## src/rtl/dft_scan_capture_mc.sv

```systemverilog
// Multi-channel scan capture: shifts NCH scan-out chains in parallel, packs WORD_W-bit words, queues them {ch,last}.
// Build option: DFT_CAPTURE_STALL_EN makes PUSH wait on a full FIFO instead of dropping words (ovf_err).
module dft_scan_capture_mc #(
    parameter int NCH    = 4,
    parameter int WORD_W = 32,
    parameter int DEPTH  = 8,
    parameter int LEN_W  = 16,
    parameter int CH_W   = 2
) (
    input  logic              clk,
    input  logic              reset,
    input  logic [NCH-1:0]    dft_sin,
    output logic              scan_en,
    input  logic              cmd_val,
    output logic              cmd_rdy,
    input  logic [LEN_W-1:0]  cmd_len,
    input  logic [NCH-1:0]    cmd_mask,
    output logic              busy,
    output logic              done,
    output logic              ovf_err,
    output logic              out_val,
    input  logic              out_rdy,
    output logic [WORD_W-1:0] out_data,
    output logic [CH_W-1:0]   out_ch,
    output logic              out_last,
    output logic [1:0]        dbg_state_o
);

    localparam logic [1:0] S_IDLE  = 2'd0;
    localparam logic [1:0] S_SHIFT = 2'd1;
    localparam logic [1:0] S_PUSH  = 2'd2;
    localparam logic [1:0] S_FIN   = 2'd3;

    localparam int WC_W  = $clog2(WORD_W + 1);
    localparam int PTR_W = $clog2(DEPTH);
    localparam int CNT_W = $clog2(DEPTH + 1);
    localparam int ENT_W = CH_W + 1 + WORD_W;

    logic [1:0]        state_q, state_d;
    logic [LEN_W-1:0]  len_q, len_d;
    logic [LEN_W-1:0]  tot_q, tot_d;
    logic [NCH-1:0]    mask_q, mask_d;
    logic [NCH-1:0]    pend_q, pend_d;
    logic [WC_W-1:0]   wcnt_q, wcnt_d;
    logic [WORD_W-1:0] sreg_q [NCH];
    logic [WORD_W-1:0] sreg_d [NCH];
    logic              ovf_q, ovf_d;

    logic [ENT_W-1:0]  mem_q [DEPTH];
    logic [PTR_W-1:0]  wr_ptr_q, rd_ptr_q;
    logic [CNT_W-1:0]  cnt_q;

    logic [CH_W-1:0]   sel;
    logic [NCH-1:0]    pend_nx;
    logic              push_req, push_ok, pop, fifo_full, hold, drop;
    logic              push_last;

    // Both ports use valid/ready: a transfer happens on a rising edge where valid and ready are both high.
    assign cmd_rdy     = (state_q == S_IDLE);
    assign busy        = (state_q != S_IDLE);
    assign scan_en     = (state_q == S_SHIFT);
    assign done        = (state_q == S_FIN);
    assign ovf_err     = ovf_q;
    assign dbg_state_o = state_q;

    // Lowest pending masked chain is emitted first.
    always_comb begin
        sel = '0;
        for (int c = NCH - 1; c >= 0; c--) begin
            if (pend_q[c]) sel = CH_W'(c);
        end
    end

    assign pend_nx   = pend_q & ~(NCH'(1) << sel);
    assign push_req  = (state_q == S_PUSH) && (pend_q != '0);
    assign pop       = (cnt_q != '0) && out_rdy;
    assign fifo_full = (cnt_q == CNT_W'(DEPTH));
    assign push_ok   = push_req && (!fifo_full || pop);
    assign push_last = (tot_q == len_q);

`ifdef DFT_CAPTURE_STALL_EN
    assign hold = push_req && !push_ok;
    assign drop = 1'b0;
`else
    assign hold = 1'b0;
    assign drop = push_req && !push_ok;
`endif

    always_comb begin
        state_d = state_q;
        len_d   = len_q;
        tot_d   = tot_q;
        mask_d  = mask_q;
        pend_d  = pend_q;
        wcnt_d  = wcnt_q;
        sreg_d  = sreg_q;
        ovf_d   = ovf_q | drop;
        case (state_q)
            S_IDLE: begin
                if (cmd_val) begin
                    len_d   = cmd_len;
                    mask_d  = cmd_mask;
                    tot_d   = '0;
                    wcnt_d  = '0;
                    ovf_d   = 1'b0;
                    for (int c = 0; c < NCH; c++) sreg_d[c] = '0;
                    state_d = (cmd_len == '0) ? S_FIN : S_SHIFT;
                end
            end
            S_SHIFT: begin
                for (int c = 0; c < NCH; c++) begin
                    sreg_d[c] = {sreg_q[c][WORD_W-2:0], dft_sin[c]};
                end
                wcnt_d = wcnt_q + WC_W'(1);
                tot_d  = tot_q + LEN_W'(1);
                if ((wcnt_d == WC_W'(WORD_W)) || (tot_d == len_q)) begin
                    pend_d  = mask_q;
                    state_d = S_PUSH;
                end
            end
            S_PUSH: begin
                if (!hold) begin
                    pend_d = pend_nx;
                    if (pend_nx == '0) begin
                        for (int c = 0; c < NCH; c++) sreg_d[c] = '0;
                        wcnt_d  = '0;
                        state_d = push_last ? S_FIN : S_SHIFT;
                    end
                end
            end
            default: begin
                state_d = S_IDLE;
            end
        endcase
    end

    always_ff @(posedge clk or negedge reset) begin
        if (!reset) begin
            state_q  <= S_IDLE;
            len_q    <= '0;
            tot_q    <= '0;
            mask_q   <= '0;
            pend_q   <= '0;
            wcnt_q   <= '0;
            ovf_q    <= 1'b0;
            for (int c = 0; c < NCH; c++) sreg_q[c] <= '0;
            wr_ptr_q <= '0;
            rd_ptr_q <= '0;
            cnt_q    <= '0;
        end else begin
            state_q <= state_d;
            len_q   <= len_d;
            tot_q   <= tot_d;
            mask_q  <= mask_d;
            pend_q  <= pend_d;
            wcnt_q  <= wcnt_d;
            ovf_q   <= ovf_d;
            sreg_q  <= sreg_d;
            if (push_ok) wr_ptr_q <= wr_ptr_q + PTR_W'(1);
            if (pop)     rd_ptr_q <= rd_ptr_q + PTR_W'(1);
            if (push_ok && !pop)      cnt_q <= cnt_q + CNT_W'(1);
            else if (!push_ok && pop) cnt_q <= cnt_q - CNT_W'(1);
        end
    end

    // Storage is not reset; the read side is gated by out_val so stale entries never show.
    always_ff @(posedge clk) begin
        if (push_ok) mem_q[wr_ptr_q] <= {sel, push_last, sreg_q[sel]};
    end

    assign out_val = (cnt_q != '0);
    assign {out_ch, out_last, out_data} = out_val ? mem_q[rd_ptr_q] : '0;

endmodule

```

## config.mk

```make
export PLATFORM = asap7
export DESIGN_NAME = dft_scan_capture_mc
export DESIGN_NICKNAME = d
export VERILOG_FILES = /design/src/rtl/dft_scan_capture_mc.sv
export SDC_FILE = /design/constraint.sdc
export NUM_CORES = 1
export LEC_CHECK = 0
export BUFFER_PORTS_ARGS = -buffer_cell BUFx4_ASAP7_75t_R
export CORE_MARGIN = 1.2
export CORE_UTILIZATION = 55
export CORNER = WC
export DETAILED_ROUTE_END_ITERATION = 10
export PLACE_DENSITY_LB_ADDON = 0.12
export SLEW_MARGIN = 20
export SYNTH_ARGS = -nofsm -noshare
export SYNTH_HDL_FRONTEND = slang
export SYNTH_SLANG_ARGS = --single-unit
```

## constraint.sdc

```tcl
# times in ps, capacitances in fF
create_clock -name clk -period 1210 [get_ports clk]
set_input_delay 242 -clock clk [delete_from_list [all_inputs] [get_ports clk]]
set_output_delay 242 -clock clk [all_outputs]
set_load 0.5 [all_outputs]
```

==> run summary <==
Minimum clock period - 1013 ps
Ys Warns - 1
Num CTS Buffers - 27
WHS Endpoint - sreg_q[65]$_DFFE_PN0P_
TritonRoute pass-1 iters - 4
Max incr delay on CP - 172 ps
Post-synthesis cell area - 332 um^2
Unrepaired setup endpoints after global routing - false
HP Class - reg2reg
Vias per cell - 8.00
Top FF cell, synth - DFFHQNx1
Die Area - 727 um^2
ANT nets after route - 0
Peak supply drop - 0.00126 V
Setup TNS - 0 ps
Crit-path cells - INVx3 -> BUFx2 -> OA211x2 -> OR3x1 -> AND3x1 -> BUFx4
Worst R2R Start - dbg_state_o[0]$_DFFE_PN0P_
Mean post-synth cell area - 0.138 um^2
GRT Overall Usage - 10.2%
Resized cells post-CTS - 0
CTS Buffer Depth - 3
Largest family of logic cells by synthesized area - compound AO/OA/AOI/OAI gates
Hold Fails Final Rpt - 0
PwrDens - 2610 mW/mm^2
Port Buffer Count - 70
FFs w/ async S/R, synth - 40.0%
Setup violators final - 0
Synth Register Bits - 467
Synth cell count leaders - NAND2x1 (459), OA21x2 (291), DFFHQNx1 (280)
Worst-path clk slew - 25 ps
Startpoint Class - flop
Core ar. - 596 um^2
DRT iter0 DRCs - 640
Worst r2r path cells - 6
Hold depth - 1
Slew @ Worst Pin - 264 ps
Post-Route WL - 6330 um
Share of cells above drive strength 1 - 28.7%
Worst-skew pair later-pin latency - 143 ps
Largest net degree at the start of global routing - 102
Crit-path max FO - 43
CTS H-tree depth - 1
Slowest CP cell - DFFASRHQNx1
Grt ovf - 0
Post-synth top area cell - DFFHQNx1
Fillers - 3103
Max Cap Viol - 0
Syn Inst Count - 2410
Max Fclk - 987 MHz
DR WL/cell - 2.33 um
Root Buffer - BUFx8
LEAKAGE - 4270 nW
Sink Count - 467
Post-synthesis compound-gate area fraction - 25.2%
R2R Setup Slk - 365 ps
Arrival time of the worst setup path - 771 ps
Pins Over Slew Limit - 0
Global-route wire length before repair - 9940 um
Floorplan die height - 27.0 um
Status - complete, no violations
Critical path required time - 968 ps
Post-layout util - 59.2%
Area Growth Syn to Fin - 6.28%
Vias - 21.7k
XOR/XNOR share of the synthesized area - 1.55%
Sequential area share after synthesis - 45.9%
Slew margin rel. - 17.5%
Crit Path Category - reg2out
Hold_buf cts - 0
Diode count - 0
Hold_sp - sreg_q[64]$_DFFE_PN0P_
CTS tree - done
Synth unique cells - 38
Final Cycle Share - 83.7%
Nets - 2542
Top-count cell post-synth - NAND2x1
Synth area leaders - DFFHQNx1 (25%), DFFASRHQNx1 (21%), NAND2x1 (12%)
Initial core utilization - 55.7%
Setup bufs post-CTS - 0
Adder-cell share of the synthesized area - 0.162%
I/O Pins - 71
Kind of end point of the critical path - output port
Simple-gate share of the synthesized area - 19.2%
Final setup skew - 17.3 ps
Core Rows - 90
Post-route DRC - 0
Crit Reg-Reg Endpoint - sreg_q[106]$_DFFE_PN0P_
Post-DP HPWL - 3930 um
Horiz. Die Dim - 27.0 um
Post-synth top area share - 24.6%
Placer congestion estimate - 0.555
Vias in the first global route - 18.9k
[through the flow]
stage / power (mW) / hold WS [ps] / cell area (um^2) / instances / setup slack [ps]
CTS: 0.924 / 82.6 / 352 / 2706 / 192
global route: 0.950 / 84.9 / 353 / 2712 / 162
detailed placement: 0.655 / 84.8 / 340 / 2657 / 317
global placement: 0.654 / 83.0 / 339 / 2651 / 335
finish: 0.920 / 81.0 / 353 / 2712 / 197
floorplan: 0.574 / 80.2 / 340 / 2596 / 586
[placed cells by master, fill, tap and decap left out, types with 5 or more instances in the layout]
| cell | n |
|---|---|
| AND2x2 | 10 |
| AND3x1 | 55 |
| AO21x1 | 88 |
| AO32x1 | 35 |
| AOI21x1 | 7 |
| BUFx10 | 5 |
| BUFx16f | 25 |
| BUFx2 | 13 |
| BUFx3 | 9 |
| BUFx4 | 69 |
| BUFx4f | 6 |
| BUFx5 | 12 |
| BUFx6f | 6 |
| BUFx8 | 8 |
| DFFASRHQNx1 | 187 |
| DFFHQNx1 | 280 |
| INVx1 | 203 |
| INVx5 | 6 |
| NAND2x1 | 459 |
| NOR2x1 | 39 |
| OA211x2 | 176 |
| OA21x2 | 291 |
| OAI21x1 | 47 |
| OAI22x1 | 97 |
| OR2x2 | 42 |
| OR3x1 | 92 |
| OR4x1 | 8 |
| OR5x1 | 5 |
| TIEHIx1 | 187 |
| XNOR2x2 | 25 |
| XOR2x2 | 7 |
[state kept, by name (all words and copies together), names as in the netlist]
signal	cells
mem_q	280
sreg_q	128
len_q	16
tot_q	16
wcnt_q	6
cnt_q	4
mask_q	4
pend_q	4
rd_ptr_q	3
wr_ptr_q	3
dbg_state_o	2
ovf_err	1
[cells by family after synthesis]
kind of cell               after synthesis
and+or+nand+nor                        719
adders and majority gates                3
AOI/OAI and AO/OA                      750
DFF                                    467
other                                    1
xor gates and xnor gates                32
buffers and inverters                  438
[per-layer routing]
layer | wire [um] | part of all wire (%) | vias to the layer above | track usage, %
M7 | 0 | 0 | - | 0
M6 | 0 | 0 | 0 | 0
M5 | 91 | 1.4 | 0 | 1.24
M4 | 505 | 8.0 | 101 | 1.34
M3 | 3050 | 48 | 1079 | 20.0
M2 | 2690 | 42 | 12400 | 27.0
M1 | - | - | 8122 | -
[worst max path at each step]
stage                               startpoint                 endpoint  slack [ps]  cells after the start
floorplan                              out_rdy     cnt_q[3]$_DFFE_PN0P_         586                     11
global placement    dbg_state_o[0]$_DFFE_PN0P_  sreg_q[106]$_DFFE_PN0P_         335                      6
detailed placement  dbg_state_o[0]$_DFFE_PN0P_  sreg_q[107]$_DFFE_PN0P_         317                      6
CTS                    rd_ptr_q[1]$_DFFE_PN0P_              out_data[1]         192                      6
global route           rd_ptr_q[1]$_DFFE_PN0P_                 out_last         162                      6
finish                 rd_ptr_q[1]$_DFFE_PN0P_                 out_last         197                      6
[power by group]
part	switching (mW)	internal, mW
registers	0.0106	0.321
logic	0.138	0.173
clock network	0.123	0.152
total	0.271	0.645
[worst max-delay path: cells and delay by family, from the launching register on]
kind	cells	cell delay, ps
DFF	1	172
buffers and inverters	3	254
and+or+nand+nor	2	79
AOI/OAI and AO/OA	1	102
[layout make-up]
type | instances | area [um^2] | share of cell area (%)
well taps | 180 | 5.25 | 1.49
tie cells | 187 | 8.18 | 2.32
inverters | 212 | 9.70 | 2.75
repair buffers | 113 | 12.6 | 3.57
flip-flops and latches | 467 | 153 | 43.2
clock inverters | 5 | 0.365 | 0.103
clock buffers | 44 | 11.2 | 3.16
multi-input cells | 1504 | 153 | 43.4
Power figures use the tool's default switching activity.
